## src/rtl/pdm_mic_stream.sv

```systemverilog
// -----------------------------------------------------------------------------
// pdm_mic_stream
//
// PDM microphone front-end. Generates the PDM clock from clk_i, decimates the
// 1-bit PDM stream into signed PCM samples with a boxcar (ones-count) filter,
// queues the samples in a small first-word-fall-through FIFO and delivers them
// over a valid/ready stream. A sticky flag records any sample dropped because
// the FIFO was full.
//
// Optional feature macro: PDM_STEREO_EN
//   defined   : a right-channel accumulator samples on PDM clock falling
//               events and pushes samples tagged chan=1, interleaved with left.
//   undefined : only the left channel exists; chan_o is constant 0.
//
// Handshake: a sample transfers on every rising clk_i edge where
// valid_o && ready_i. valid_o never depends on ready_i; data_o/chan_o are
// stable while valid_o is high and not accepted. ready_i while the FIFO is
// empty has no effect.
//
// Ports:
//   clk_i        in   system clock, sole clock domain
//   rst_i        in   synchronous active-high reset
//   en_i         in   capture enable (FIFO and ovf_o are retained when low)
//   pdm_clk_o    out  PDM clock to the microphone(s)
//   pdm_lrsel_o  out  microphone L/R select, constant 0
//   pdm_data_i   in   PDM data from the microphone(s)
//   data_o       out  FIFO head sample (holds last value when empty)
//   chan_o       out  FIFO head channel, 0 = left, 1 = right
//   valid_o      out  FIFO not empty
//   ready_i      in   consumer accepts the head sample
//   ovf_o        out  sticky overflow flag
//   ovf_clr_i    in   clears ovf_o (a simultaneous drop keeps it set)
// -----------------------------------------------------------------------------
module pdm_mic_stream #(
  parameter int CLK_DIV    = 100,
  parameter int DECIM      = 64,
  parameter int DATA_W     = 16,
  parameter int FIFO_DEPTH = 8
) (
  input  logic              clk_i,
  input  logic              rst_i,
  input  logic              en_i,
  output logic              pdm_clk_o,
  output logic              pdm_lrsel_o,
  input  logic              pdm_data_i,
  output logic [DATA_W-1:0] data_o,
  output logic              chan_o,
  output logic              valid_o,
  input  logic              ready_i,
  output logic              ovf_o,
  input  logic              ovf_clr_i
);

  localparam int HALF   = CLK_DIV / 2;
  localparam int DIV_W  = (HALF > 1) ? $clog2(HALF) : 1;
  localparam int LOG2D  = $clog2(DECIM);
  localparam int CNT_W  = LOG2D;
  localparam int ONES_W = LOG2D + 1;
  localparam int SH     = DATA_W - LOG2D - 1;
  localparam int AW     = (FIFO_DEPTH > 1) ? $clog2(FIFO_DEPTH) : 1;

  localparam logic [DIV_W-1:0]  DIV_TC    = DIV_W'(HALF - 1);
  localparam logic [CNT_W-1:0]  CNT_LAST  = CNT_W'(DECIM - 1);
  localparam logic [ONES_W-1:0] ONES_FULL = ONES_W'(DECIM);
  localparam logic [DATA_W-1:0] DECIM_W   = DATA_W'(DECIM);
  localparam logic [DATA_W-1:0] PCM_MAX   = {1'b0, {(DATA_W-1){1'b1}}};
  localparam logic [AW:0]       FULL_CNT  = (AW+1)'(FIFO_DEPTH);

  // Ones-count to PCM: 2*ones - DECIM, scaled to full range. The all-ones
  // case would land exactly on +2^(DATA_W-1), which does not fit, so it
  // saturates to the largest positive code.
  function automatic logic [DATA_W-1:0] to_pcm(input logic [ONES_W-1:0] ones);
    logic [DATA_W-1:0] t;
    if (ones == ONES_FULL) begin
      return PCM_MAX;
    end
    t = (DATA_W'(ones) << 1) - DECIM_W;
    return t << SH;
  endfunction

  // ---------------------------------------------------------------------------
  // PDM clock divider
  // ---------------------------------------------------------------------------
  logic [DIV_W-1:0] div_q, div_d;
  logic             pdm_clk_q, pdm_clk_d;
  logic             div_tc;
  logic             rise_ev;

  assign div_tc  = en_i && (div_q == DIV_TC);
  // The event is named after the pdm_clk_o edge that the toggle produces.
  assign rise_ev = div_tc && !pdm_clk_q;

  always_comb begin
    div_d     = div_q;
    pdm_clk_d = pdm_clk_q;
    if (!en_i) begin
      div_d     = '0;
      pdm_clk_d = 1'b0;
    end else if (div_tc) begin
      div_d     = '0;
      pdm_clk_d = ~pdm_clk_q;
    end else begin
      div_d = div_q + DIV_W'(1);
    end
  end

  // ---------------------------------------------------------------------------
  // Left channel accumulator (rise events)
  // ---------------------------------------------------------------------------
  logic [ONES_W-1:0] ones_l_q, ones_l_d, ones_l_sum;
  logic [CNT_W-1:0]  cnt_l_q, cnt_l_d;
  logic              l_done;

  assign ones_l_sum = ones_l_q + ONES_W'(pdm_data_i);
  assign l_done     = rise_ev && (cnt_l_q == CNT_LAST);

  always_comb begin
    ones_l_d = ones_l_q;
    cnt_l_d  = cnt_l_q;
    if (!en_i || l_done) begin
      ones_l_d = '0;
      cnt_l_d  = '0;
    end else if (rise_ev) begin
      ones_l_d = ones_l_sum;
      cnt_l_d  = cnt_l_q + CNT_W'(1);
    end
  end

`ifdef PDM_STEREO_EN
  // ---------------------------------------------------------------------------
  // Right channel accumulator (fall events)
  // ---------------------------------------------------------------------------
  logic              fall_ev;
  logic [ONES_W-1:0] ones_r_q, ones_r_d, ones_r_sum;
  logic [CNT_W-1:0]  cnt_r_q, cnt_r_d;
  logic              r_done;

  assign fall_ev    = div_tc && pdm_clk_q;
  assign ones_r_sum = ones_r_q + ONES_W'(pdm_data_i);
  assign r_done     = fall_ev && (cnt_r_q == CNT_LAST);

  always_comb begin
    ones_r_d = ones_r_q;
    cnt_r_d  = cnt_r_q;
    if (!en_i || r_done) begin
      ones_r_d = '0;
      cnt_r_d  = '0;
    end else if (fall_ev) begin
      ones_r_d = ones_r_sum;
      cnt_r_d  = cnt_r_q + CNT_W'(1);
    end
  end
`endif

  // ---------------------------------------------------------------------------
  // Push stage: the finished sample is registered and written one cycle later.
  // Left and right completions are at least CLK_DIV/2 cycles apart, so a
  // single stage serves both channels.
  // ---------------------------------------------------------------------------
  logic              push_q, push_d;
  logic [DATA_W-1:0] push_data_q, push_data_d;

`ifdef PDM_STEREO_EN
  logic              push_chan_q, push_chan_d;

  always_comb begin
    push_d      = l_done || r_done;
    push_chan_d = r_done;
    push_data_d = r_done ? to_pcm(ones_r_sum) : to_pcm(ones_l_sum);
  end
`else
  always_comb begin
    push_d      = l_done;
    push_data_d = to_pcm(ones_l_sum);
  end
`endif

  // ---------------------------------------------------------------------------
  // Sample FIFO (first-word fall-through)
  // ---------------------------------------------------------------------------
  logic [DATA_W-1:0] mem_q [FIFO_DEPTH];
  logic [AW-1:0]     wr_ptr_q, wr_ptr_d;
  logic [AW-1:0]     rd_ptr_q, rd_ptr_d;
  logic [AW:0]       count_q, count_d;
  logic [DATA_W-1:0] hold_q, hold_d;
  logic              ovf_q, ovf_d;
  logic              full, pop, push_ok, drop;

  assign full    = (count_q == FULL_CNT);
  assign pop     = valid_o && ready_i;
  // A pop in the same cycle frees the slot, so a push into a full FIFO is
  // still accepted then.
  assign push_ok = push_q && (!full || pop);
  assign drop    = push_q && full && !pop;

  always_comb begin
    wr_ptr_d = wr_ptr_q;
    rd_ptr_d = rd_ptr_q;
    count_d  = count_q;
    hold_d   = hold_q;
    ovf_d    = ovf_q;
    if (push_ok) begin
      wr_ptr_d = wr_ptr_q + AW'(1);
    end
    if (pop) begin
      rd_ptr_d = rd_ptr_q + AW'(1);
      hold_d   = mem_q[rd_ptr_q];
    end
    case ({push_ok, pop})
      2'b10:   count_d = count_q + (AW+1)'(1);
      2'b01:   count_d = count_q - (AW+1)'(1);
      default: count_d = count_q;
    endcase
    // A drop outranks a clear in the same cycle.
    if (drop) begin
      ovf_d = 1'b1;
    end else if (ovf_clr_i) begin
      ovf_d = 1'b0;
    end
  end

`ifdef PDM_STEREO_EN
  logic chan_mem_q [FIFO_DEPTH];
  logic hold_chan_q, hold_chan_d;

  always_comb begin
    hold_chan_d = hold_chan_q;
    if (pop) begin
      hold_chan_d = chan_mem_q[rd_ptr_q];
    end
  end

  always_ff @(posedge clk_i) begin
    if (!rst_i && push_ok) begin
      chan_mem_q[wr_ptr_q] <= push_chan_q;
    end
  end
`endif

  // Storage array carries no reset; the pointers define what is valid.
  always_ff @(posedge clk_i) begin
    if (!rst_i && push_ok) begin
      mem_q[wr_ptr_q] <= push_data_q;
    end
  end

  // ---------------------------------------------------------------------------
  // State registers
  // ---------------------------------------------------------------------------
  always_ff @(posedge clk_i) begin
    if (rst_i) begin
      div_q       <= '0;
      pdm_clk_q   <= 1'b0;
      ones_l_q    <= '0;
      cnt_l_q     <= '0;
      push_q      <= 1'b0;
      push_data_q <= '0;
      wr_ptr_q    <= '0;
      rd_ptr_q    <= '0;
      count_q     <= '0;
      hold_q      <= '0;
      ovf_q       <= 1'b0;
`ifdef PDM_STEREO_EN
      ones_r_q    <= '0;
      cnt_r_q     <= '0;
      push_chan_q <= 1'b0;
      hold_chan_q <= 1'b0;
`endif
    end else begin
      div_q       <= div_d;
      pdm_clk_q   <= pdm_clk_d;
      ones_l_q    <= ones_l_d;
      cnt_l_q     <= cnt_l_d;
      push_q      <= push_d;
      push_data_q <= push_data_d;
      wr_ptr_q    <= wr_ptr_d;
      rd_ptr_q    <= rd_ptr_d;
      count_q     <= count_d;
      hold_q      <= hold_d;
      ovf_q       <= ovf_d;
`ifdef PDM_STEREO_EN
      ones_r_q    <= ones_r_d;
      cnt_r_q     <= cnt_r_d;
      push_chan_q <= push_chan_d;
      hold_chan_q <= hold_chan_d;
`endif
    end
  end

  // ---------------------------------------------------------------------------
  // Outputs
  // ---------------------------------------------------------------------------
  assign pdm_clk_o   = pdm_clk_q;
  assign pdm_lrsel_o = 1'b0;
  assign valid_o     = (count_q != '0);
  assign ovf_o       = ovf_q;
  assign data_o      = valid_o ? mem_q[rd_ptr_q] : hold_q;
`ifdef PDM_STEREO_EN
  assign chan_o      = valid_o ? chan_mem_q[rd_ptr_q] : hold_chan_q;
`else
  assign chan_o      = 1'b0;
`endif

endmodule

```

## config.mk

```make
export PLATFORM = asap7
export DESIGN_NAME = pdm_mic_stream
export DESIGN_NICKNAME = d
export VERILOG_FILES = /design/src/rtl/pdm_mic_stream.sv
export SDC_FILE = /design/constraint.sdc
export NUM_CORES = 1
export LEC_CHECK = 0
export BUFFER_PORTS_ARGS = -buffer_cell BUFx2_ASAP7_75t_R
export CAP_MARGIN = 20
export CORE_MARGIN = 1
export CORE_UTILIZATION = 60
export CORNER = BC
export DETAILED_ROUTE_END_ITERATION = 8
export GPL_TIMING_DRIVEN = 1
export PLACE_DENSITY = 0.8
export SETUP_SLACK_MARGIN = 10.0
export SLEW_MARGIN = 20
export SYNTH_ARGS = -nofsm -noshare
export SYNTH_HDL_FRONTEND = slang
export SYNTH_SLANG_ARGS = --single-unit
```

## constraint.sdc

```tcl
# times in ps, capacitances in fF
create_clock -name clk_i -period 490 [get_ports clk_i]
set_input_delay 24.5 -clock clk_i [delete_from_list [all_inputs] [get_ports clk_i]]
set_output_delay 24.5 -clock clk_i [all_outputs]
set_load 0.5 [all_outputs]
```

Yosys cells after proc, flatten, opt, wreduce, memory -nomap -nowiden
Memory sizes are Yosys's and may differ from the RTL's. A register that Yosys moved wholly into a read port is not among the register bits.
Cells that the tools add are included.

word-level totals
  bits in registers = 64
  RAM bits = 128
  input bits = 6
  word-level logic and storage cells = 63
  memories kept = 1

memory list
  memory  words  width  rd ports  clocked after memory_dff  write ports  line  text
  mem_q   8      16     1         1                         1            181   logic [DATA_W-1:0] mem_q [FIFO_DEPTH];

operators by class
  add/sub/neg operators = 8
  equality and inequality tests = 6
  muxes and demuxes = 11
  bitwise gates (word level) = 3
  reductions and logical operators = 22

operators with widths
  operator                                          number
  2-to-1 mux 16 bit                                 3
  adder 6 x 1 -> 6 bit, second input constant       2
  == test 6 bit, second input constant              2
  logical AND 1 bit                                 8
  case mux 4 bit (2 select lines)                   1
  adder 7 x 1 -> 7 bit                              1
  == test 7 bit, second input constant              1
  subtractor 7 bit, second input constant           1
  adder 3 x 1 -> 3 bit, second input constant       2
  2-to-1 mux 3 bit                                  2
  OR reduction 2 bit                                3
  logical NOT 1 bit                                 5
  2-to-1 mux 1 bit                                  5
  adder 4 x 1 -> 4 bit, second input constant       1
  == test 4 bit, second input constant              1
  nonzero test 2 bit                                2
  nonzero test 4 bit                                1
  subtractor 4 x 1 -> 4 bit, second input constant  1
  inverter 1 bit                                    3
  OR reduction 3 bit                                1
  == test 2 x 1 -> 1 bit, second input constant     1
  == test 2 bit, second input constant              1
  logical OR 1 bit                                  2

Longest topological paths before layout
Gate-level depths: netlist of run 1.

  depth in word-level cells = 7
  gate-level depth with buffers = 9
  mapped depth without buffers = 8

Least setup slack after synthesis of run 1
OpenSTA, ideal clock, no wires.

  kind = register -> register
  from = register count_q[1]
  to = register count_q[2]
  setup time = 15.1 ps
  arrival time = 197.2 ps
  slack = 277.7 ps
  cell stages (with the launch flop) = 9
  path buffers = 0
  clock period less this slack = 212.3 ps
  cells stage by stage = DFFHQNx1 > AND4x2 > OR3x1 > INVx2 > FAx1 > AND2x2 > OA211x2 > AO21x1 > AO21x1

on the way
  cells in the longest elaborated chain, start to end = 6
  elaborated cells between the ends (all ways) = 12
  classes of those cells = add/sub (2); eq/ne (3); mux (1); reduce/logical (6)

ends and longest elaborated chain
  item                                                                   line      text
  from (decl)                                                            184       logic [AW:0] count_q, count_d;
  from (signal assigned)                                                 278       count_q <= count_d;
  == test 4 bit or nonzero test 4 bit (tied branches)                    189, 295
  logical NOT 1 bit or logical AND 1 bit (tied branches)                 193, 190
  logical OR 1 bit                                                       193       assign push_ok = push_q && (!full || pop);
  logical AND 1 bit                                                      193
  == test 2 x 1 -> 1 bit or == test 2 bit (tied branches)                209       case ({push_ok, pop})
  case mux 4 bit (2 select lines) or nonzero test 2 bit (tied branches)  --

Several ways; a longest one is shown, not always the timed one.
A chain may end at the register's enable or synchronous reset.

==> impl_metrics.py, run 1 <==
metrics = {
    "route": {
        "drtIter0Drc": 107,
        "vias": 5399,
        "routedWlPerCell_um": 1.92,
        "route.detailed.drc": 0,
        "drt_wl_total_um": 1390,
        "drt_pre_antenna_iters": 4,
        "ant_nets": 0,
        "via_per_inst": 7.48,
    },
    "synth": {
        "synth_top_area_cell": "DFFHQNx1",
        "yosysUniqueCellTypes": 42,
        "synth_async_sr_flop_share": 0,
        "synth_compound_area_frac": 0.228,
        "synthAdderAreaFrac": 0.00244,
        "seq_area_frac_synth": 0.401,
        "synth_comb_area_leader": "simple AND/OR/NAND/NOR gates",
        "yosysMostFrequentCell": "DFFHQNx1",
        "netlist_top_cells_count": "115 x DFFHQNx1, 77 x AND3x1, 67 x AOI21x1",
        "ys_warn_count": 1,
        "synthCells": 626,
        "synth_top_area_share": 0.401,
        "avgSynthCellArea_um2": 0.133,
        "dominantRegCellSynth": "DFFHQNx1",
        "synth_xor_area_frac": 0.0213,
        "ys_seq_elements": 115,
        "synthSimpleGateAreaFrac": 0.256,
        "synth_area_leaders": "DFFHQNx1 40%, AOI21x1 9.4%, AND3x1 8.1%",
        "netlist_area_um2": 83.5,
    },
    "sta": {
        "fin_crit_ps": 341,
        "hold_violations": 0,
        "tightest_slew_ps": 212,
        "finClkSkew_ps": 3.94,
        "rsz0062_at_grt": "false",
        "slew_violations": 0,
        "setup_viol": 0,
        "fmax_mhz": 2930,
        "timing.final.crit_share": 0.697,
        "slew_headroom": 0.336,
        "setup_tns_ps": 0,
    },
    "global_route": {
        "m2_usage": 0.206,
        "grt_pass1_vias": 4861,
        "grt_pass1_wl_um": 2280,
        "grt_usage": 0.0908,
        "grt_busiest_layer": "M2",
        "grt-ovfl-total": 0,
        "grt_max_degree": 65,
        "m3_usage": 0.183,
        "grt_use_m4": 0.0342,
    },
    "critical_path": {
        "cp_data_arrival_time_ps": 317,
        "crit_required_ps": 466,
        "path_class": "register to primary output",
        "worst_setup_path_start_kind": "register",
        "rr_worst_depth": 3,
        "rrSetupSlack_ps": 244,
        "path_max_fanout": 64,
        "crit_path_end_kind": "primary output",
    },
    "power_and_ir_drop": {
        "vdd_drop_max_uv": 5740,
        "power.share.switching": 0.275,
        "power_density_nw_per_um2": 13900,
        "pwr-share-comb": 0.227,
        "p_switching_uw": 342,
        "seqPwrFrac": 0.367,
        "power.share.clock": 0.406,
        "p_leak_nw": 60.2,
        "internal_power_uw": 902,
    },
    "place": {
        "hpwl_um": 981,
        "port_buffers": 24,
        "dp_cells": 683,
        "place.gp.congestion": 0.531,
    },
    "finish": {
        "diodes": 0,
        "layoutNonFillerInstCount": 722,
        "layout.nets": 630,
        "area_growth_pct": 7.31,
        "drive_above_1_share": 0.266,
    },
    "floorplan": {
        "io_pins": 27,
        "die-area_um2": 190,
        "die_height_um": 13.8,
        "core_um2": 137,
        "rows": 43,
        "fp.dieW_um": 13.8,
        "start_util": 0.611,
    },
    "clock_tree": {
        "cts_tree": "done",
        "clock_latency_ps": 62,
        "cts_resized": 0,
        "cts_buffers": 17,
        "cts.sinks": 115,
        "cts.path.max_buffers": 2,
        "root_buffer": "BUFx4",
        "htree_levels": 4,
        "clk_pin_slew_worst_paths_ps": 12,
    },
    "worst_hold_path": {
        "hold_depth": 4,
        "min_from": "pdm_data_i",
        "hp-class": "input pin to register",
    },
    "flow_run": {
        "cap_violations": 0,
    },
    "status": {
        "status": "completed",
    },
}
[power groups by stage]
| stage | clock, mW | combinational, mW | sequential, mW |
|---|---|---|---|
| floorplan | 0 | 0.294 | 0.425 |
| global placement | 0 | 0.278 | 0.466 |
| detailed placement | 0 | 0.283 | 0.467 |
| CTS | 0.506 | 0.285 | 0.456 |
| global route | 0.521 | 0.296 | 0.459 |
| finish | 0.505 | 0.283 | 0.456 |
[placed cells by master, fill, tap and decap left out, types with 2 or more instances in the layout]
master      n
DFFHQNx1  114
AND3x1     77
AOI21x1    67
INVx1      52
NAND2x1    44
OA211x2    39
BUFx2      34
OR3x1      27
NOR2x1     26
AND2x2     24
BUFx10     16
AO32x1     12
AO21x1     12
AO31x2      8
OAI21x1     7
BUFx12      7
OR2x2       6
OR4x1       6
XNOR2x2     6
AND4x1      5
XOR2x2      4
OA21x2      4
INVx2       3
NAND2x2     3
AND5x1      3
AO22x1      3
INVx3       3
AND4x2      2
NAND3x1     2
OR5x1       2
NOR3x1      2
AOI211x1    2
TIELOx1     2
BUFx24      2
[kinds of logic (layout without fill, tap and decap cells)]
| family | Yosys count | count (layout) |
|---|---|---|
| flip-flops | 115 | 115 |
| adder cells (fa/ha/maj) | 1 | 1 |
| AND/OR/NAND/NOR | 232 | 232 |
| buffers and inverters | 110 | 119 |
| other | 1 | 2 |
| XOR/XNOR | 11 | 11 |
| AO/OA/AOI/OAI | 156 | 156 |
[state kept, by name, summed over array words and instances, names as in the netlist, named ones only]
name         cells
wr_ptr_q         3
push_q           1
count_q          4
rd_ptr_q         3
ovf_o            1
div_q            6
hold_q           8
mem_q           64
pdm_clk_o        1
ones_l_q         7
push_data_q      8
cnt_l_q          6
[repair_timing]
item | 4_1_cts | 5_1_grt
hold buffers | 7 | 0
setup buffers | 0 | 0
endpoints found under the hold margin | 12 | 0
[critical path: stages, from the launching register on]
cell      delay [ps]
DFFHQNx2         110
OA211x2           55
OR3x1             25
AO31x2            22
BUFx2             17
[stage by stage]
stage | area, µm² | utilization | worst slack (ps) | total power [mW] | hold slack (ps)
CTS | 89.7 | 0.656 | 161 | 1.25 | 2.24
global placement | 82.8 | 0.606 | 227 | 0.744 | 35.9
finish | 89.7 | 0.656 | 149 | 1.24 | 3.16
global route | 89.7 | 0.656 | 148 | 1.28 | 1.17
floorplan | 83.6 | - | 278 | 0.718 | 25.1
detailed placement | 82.8 | 0.606 | 226 | 0.750 | 36.2
[worst paths after layout]
check	to
worst max register to register	hold_q[14]
worst min-delay path	push_data_q[11]
worst min register to register	mem_q[5][10]
worst max-delay path	data_o[6]
[final cells by class]
class,instances,area (µm²)
fill,617,47.0
multi-input combinational,400,42.4
sequential,115,33.5
clock buffer,29,6.09
inverter,56,2.54
tap,86,2.51
timing repair buffer,31,2.26
clock inverter,3,0.219
tie,2,0.0875
[layer usage]
metal / routed length [µm] / part of all wire
M6: 0 / 0
M2: 544 / 0.39
M3: 699 / 0.50
M5: 20 / 0.014
M7: 0 / 0
M4: 123 / 0.089
Note: power is estimated with default switching activity, not from simulation.
==> inputs of run 2 (changes only) <==
- clock period: 490 -> 315 ps (I/O delays scaled with it)
==> impl_metrics.py, run 2 (same netlist as run 1, synthesis figures left out) <==
metrics = {
    "status": {
        "status": "completed",
    },
    "sta": {
        "slew_violations": 0,
        "finClkSkew_ps": 3.53,
        "worst_slack_ps": 25.3,
        "rsz0062_at_grt": "false",
        "fin_crit_ps": 290,
        "timing.final.crit_share": 0.920,
        "tightest_slew_ps": 133,
        "fmax_mhz": 3450,
        "whs_ps": 3.27,
        "slew_headroom": 0.584,
        "setup_viol": 0,
        "hold_violations": 0,
        "setup_tns_ps": 0,
    },
    "global_route": {
        "grt_pass1_wl_um": 2320,
        "grt_pass1_vias": 4921,
        "grt-ovfl-total": 0,
        "grt_max_degree": 65,
        "grt_usage": 0.0932,
    },
    "clock_tree": {
        "cts_buffers": 17,
        "cts_tree": "done",
        "post-cts-setup-buffers": 0,
        "root_buffer": "BUFx4",
        "cts.sinks": 115,
        "cts.path.max_buffers": 2,
        "htree_levels": 4,
        "clk_pin_slew_worst_paths_ps": 12,
        "clock_latency_ps": 61,
    },
    "floorplan": {
        "start_util": 0.611,
        "io_pins": 27,
        "core_um2": 137,
        "rows": 43,
        "fp.dieW_um": 13.8,
        "die-area_um2": 190,
        "die_height_um": 13.8,
    },
    "critical_path": {
        "cp.buffers_inverters": 2,
        "worst_setup_path_start_kind": "register",
        "rr_worst_depth": 4,
        "path_max_fanout": 64,
        "cp_data_arrival_time_ps": 274,
        "crit_required_ps": 299,
        "path_cells": "BUFx6f > OA211x2 > OR3x1 > AO31x2 > BUFx2",
        "cpPeakStageDelay_ps": 46,
        "worst-path-stages": 5,
        "path_class": "register to primary output",
        "critPathTopFamily": "compound AO/OA/AOI/OAI gates",
        "critPathSlowestCell": "OA211x2",
        "crit_path_end_kind": "primary output",
    },
    "place": {
        "hpwl_um": 985,
        "port_buffers": 24,
        "place.gp.congestion": 0.530,
        "dp_cells": 686,
        "place_worst_setup_slack_ps": 86.4,
    },
    "finish": {
        "diodes": 0,
        "final_common_cell": "DFFHQNx1",
        "largest_reg_flops": 64,
        "layoutNonFillerInstCount": 733,
        "nFillCells": 673,
        "layout.nets": 641,
        "top_register": "mem_q",
        "area_growth_pct": 8.22,
        "reg_top3": "mem_q: 64 flops, hold_q: 8 flops, push_data_q: 8 flops",
        "mostFrequentLayoutCells": "114 x DFFHQNx1, 77 x AND3x1, 67 x AOI21x1",
        "drive_above_1_share": 0.278,
    },
    "route": {
        "vias": 5450,
        "ant_nets": 0,
        "drt_wl_total_um": 1440,
        "via_per_inst": 7.44,
        "drtIter0Drc": 162,
        "drt_pre_antenna_iters": 4,
        "route.detailed.drc": 0,
        "routedWlPerCell_um": 1.96,
    },
    "power_and_ir_drop": {
        "finalPower_mw": 1.92,
        "vdd_drop_max_uv": 10800,
        "p_leak_nw": 60.9,
        "power_density_nw_per_um2": 21300,
    },
    "flow_run": {
        "cap_violations": 0,
    },
    "worst_hold_path": {
        "hp-class": "input pin to register",
        "hold_depth": 4,
    },
}
run 2: layout make-up:
cell class / count / area (µm²) / share of cell area
Clock buffer: 25 / 5.57 / 0.0616
Tie cell: 2 / 0.0875 / 0.000968
Multi-Input combinational cell: 400 / 42.4 / 0.469
Timing Repair Buffer: 42 / 3.16 / 0.0350
Sequential cell: 115 / 33.5 / 0.371
Tap cell: 86 / 2.51 / 0.0277
Clock inverter: 7 / 0.598 / 0.00661
Inverter: 56 / 2.54 / 0.0281
run 2: metal layers:
layer	part of all wire	GRT usage	up-vias	wire length [µm]
M6	0	0	0	0
M5	0.018	0.0281	0	26
M3	0.51	0.187	289	730
M2	0.38	0.214	2960	549
M1	-	-	2173	-
M4	0.090	0.0249	28	129
M7	0	0	-	0
run 2: worst paths after layout:
kind	slack, ps	endpoint	from
setup / recovery	25	data_o[7]	register
hold / removal	3	cnt_l_q[3]	en_i
setup reg to reg	88	mem_q[4][12]	push_q
hold reg to reg	37	mem_q[1][9]	mem_q[1][9]
run 2: repair_timing:
item / in CTS / in global routing
resized for setup: 0 / 0
hold buffers: 14 / 1
hold endpoints to repair: 21 / 1
run 2: through the flow:
| stage | util | cell area, µm² |
|---|---|---|
| finish | 0.662 | 90.4 |
| CTS | 0.661 | 90.3 |
| detailed placement | 0.608 | 83.1 |
| floorplan | - | 83.6 |
| global route | 0.662 | 90.4 |
| global placement | 0.608 | 83.1 |
run 2: worst register-to-register path, delay by kind of cell, from the launching register on:
kind,cells,stage delay [ps]
AND/OR/NAND/NOR,2,116
buffers and inverters,1,24
AO/OA/AOI/OAI,1,17
flip-flops,1,56
run 2: where the power goes:
group	internal, mW	switching [mW]	leakage, nW
logic	0.246	0.256	38.8
registers	0.614	0.0404	16.3
clock network	0.514	0.252	5.83
==> inputs of run 3 (changes only) <==
- BUFFER_PORTS_ARGS: -buffer_cell BUFx2_ASAP7_75t_R -> not set
- DONT_BUFFER_PORTS: not set -> 1
- PLACE_DENSITY: 0.8 -> 0.78
==> impl_metrics.py, run 3 (same netlist as run 1, synthesis figures left out) <==
metrics = {
    "status": {
        "status": "completed",
    },
    "global_route": {
        "grt-ovfl-total": 0,
        "grt_max_degree": 65,
        "grt_pass1_wl_um": 2280,
        "grt_pass1_vias": 4869,
        "grt_usage": 0.0913,
    },
    "route": {
        "drt_wl_total_um": 1390,
        "routedWlPerCell_um": 1.96,
        "via_per_inst": 7.47,
        "drt_pre_antenna_iters": 4,
        "ant_nets": 0,
        "route.detailed.drc": 0,
        "drtIter0Drc": 89,
        "vias": 5296,
    },
    "sta": {
        "setup_tns_ps": 0,
        "finClkSkew_ps": 3.85,
        "rsz0062_at_grt": "false",
        "tightest_slew_ps": 113,
        "fmax_mhz": 3530,
        "setup_viol": 0,
        "hold_violations": 0,
        "fin_crit_ps": 283,
        "whs_ps": 4.19,
        "slew_violations": 0,
        "timing.final.crit_share": 0.899,
        "slew_headroom": 0.647,
    },
    "finish": {
        "final_common_cell": "DFFHQNx1",
        "layoutNonFillerInstCount": 709,
        "fin_util": 0.644,
        "area_growth_pct": 5.39,
        "largest_reg_flops": 64,
        "stdcell_area_um2": 88.0,
        "nFillCells": 656,
        "reg_top3": "mem_q: 64 flops, hold_q: 8 flops, push_data_q: 8 flops",
        "drive_above_1_share": 0.250,
        "mostFrequentLayoutCells": "114 x DFFHQNx1, 77 x AND3x1, 67 x AOI21x1",
        "layout.nets": 620,
        "diodes": 0,
        "top_register": "mem_q",
    },
    "critical_path": {
        "critPathSlowestCell": "DFFHQNx1",
        "path_max_fanout": 17,
        "worst_setup_path_start_kind": "register",
        "cp_data_arrival_time_ps": 267,
        "rr_worst_depth": 8,
        "path_class": "register to primary output",
        "path_cells": "INVx1 > OA211x2 > OR3x1 > AO31x2",
        "cpPeakStageDelay_ps": 66,
        "crit_required_ps": 299,
        "crit_path_end_kind": "primary output",
    },
    "power_and_ir_drop": {
        "vdd_drop_max_uv": 9390,
        "p_leak_nw": 59.2,
        "power_density_nw_per_um2": 19500,
    },
    "floorplan": {
        "die_height_um": 13.8,
        "rows": 43,
        "die-area_um2": 190,
        "start_util": 0.611,
        "io_pins": 27,
        "fp.dieW_um": 13.8,
        "core_um2": 137,
    },
    "place": {
        "port_buffers": 0,
        "hpwl_um": 974,
        "place.gp.congestion": 0.559,
        "dp_cells": 662,
        "placed_area_um2": 81.4,
    },
    "clock_tree": {
        "cts.path.max_buffers": 2,
        "htree_levels": 4,
        "cts.sinks": 115,
        "clock_latency_ps": 61,
        "cts_buffers": 17,
        "cts_tree": "done",
        "root_buffer": "BUFx4",
        "clk_pin_slew_worst_paths_ps": 10,
    },
    "flow_run": {
        "cap_violations": 0,
    },
    "worst_hold_path": {
        "hold_depth": 3,
        "hp-class": "input pin to register",
    },
}
==> run 3: through the flow <==
stage / worst slack (ps) / power, mW
floorplan: 103 / 1.12
global placement: 92.0 / 1.04
detailed placement: 86.6 / 1.05
CTS: 33.6 / 1.72
global route: 21.4 / 1.76
finish: 31.8 / 1.72
==> run 3: worst paths after layout <==
path / start / endpoint / slack [ps]
min: rst_i / count_q[1] / 4
min reg2reg: mem_q[1][12] / mem_q[1][12] / 36
max: register / data_o[0] / 32
max reg2reg: count_q[0] / count_q[2] / 89
==> run 3: final cells by class <==
cell class / instances / area (µm²) / area share
clock buffer: 28 / 5.26 / 0.0598
clock inverter: 1 / 0.0729 / 0.000828
inverter: 56 / 2.54 / 0.0288
multi-input combinational: 400 / 42.4 / 0.482
sequential: 115 / 33.5 / 0.381
tap: 86 / 2.51 / 0.0285
tie: 2 / 0.0875 / 0.000994
timing repair buffer: 21 / 1.63 / 0.0185
==> run 3: routing by layer <==
metal / GRT usage / wire length [µm] / vias to the layer above
M1: - / - / 2127
M2: 0.204 / 553 / 2923
M3: 0.185 / 708 / 218
M4: 0.0327 / 104 / 28
M5: 0.0233 / 25 / 0
M6: 0 / 0 / 0
M7: 0 / 0 / -
==> run 3: critical path: cells and delay by family (launching register included) <==
kind	cells	cell delay (ps)
flip-flops	1	66
AO/OA/AOI/OAI	2	66
buffers and inverters	1	44
AND/OR/NAND/NOR	1	25
==> run 3: timing repair <==
| item | CTS | global route |
|---|---|---|
| hold buffers | 18 | 0 |
| resized for setup | 0 | 0 |
| setup buffers | 0 | 0 |
| setup endpoints to repair | 0 | 0 |
| hold endpoints to repair | 55 | 0 |
==> run 3: power breakdown <==
part	switching (mW)	internal (mW)
logic	0.226	0.157
clock network	0.220	0.459
registers	0.0408	0.615
total	0.487	1.23
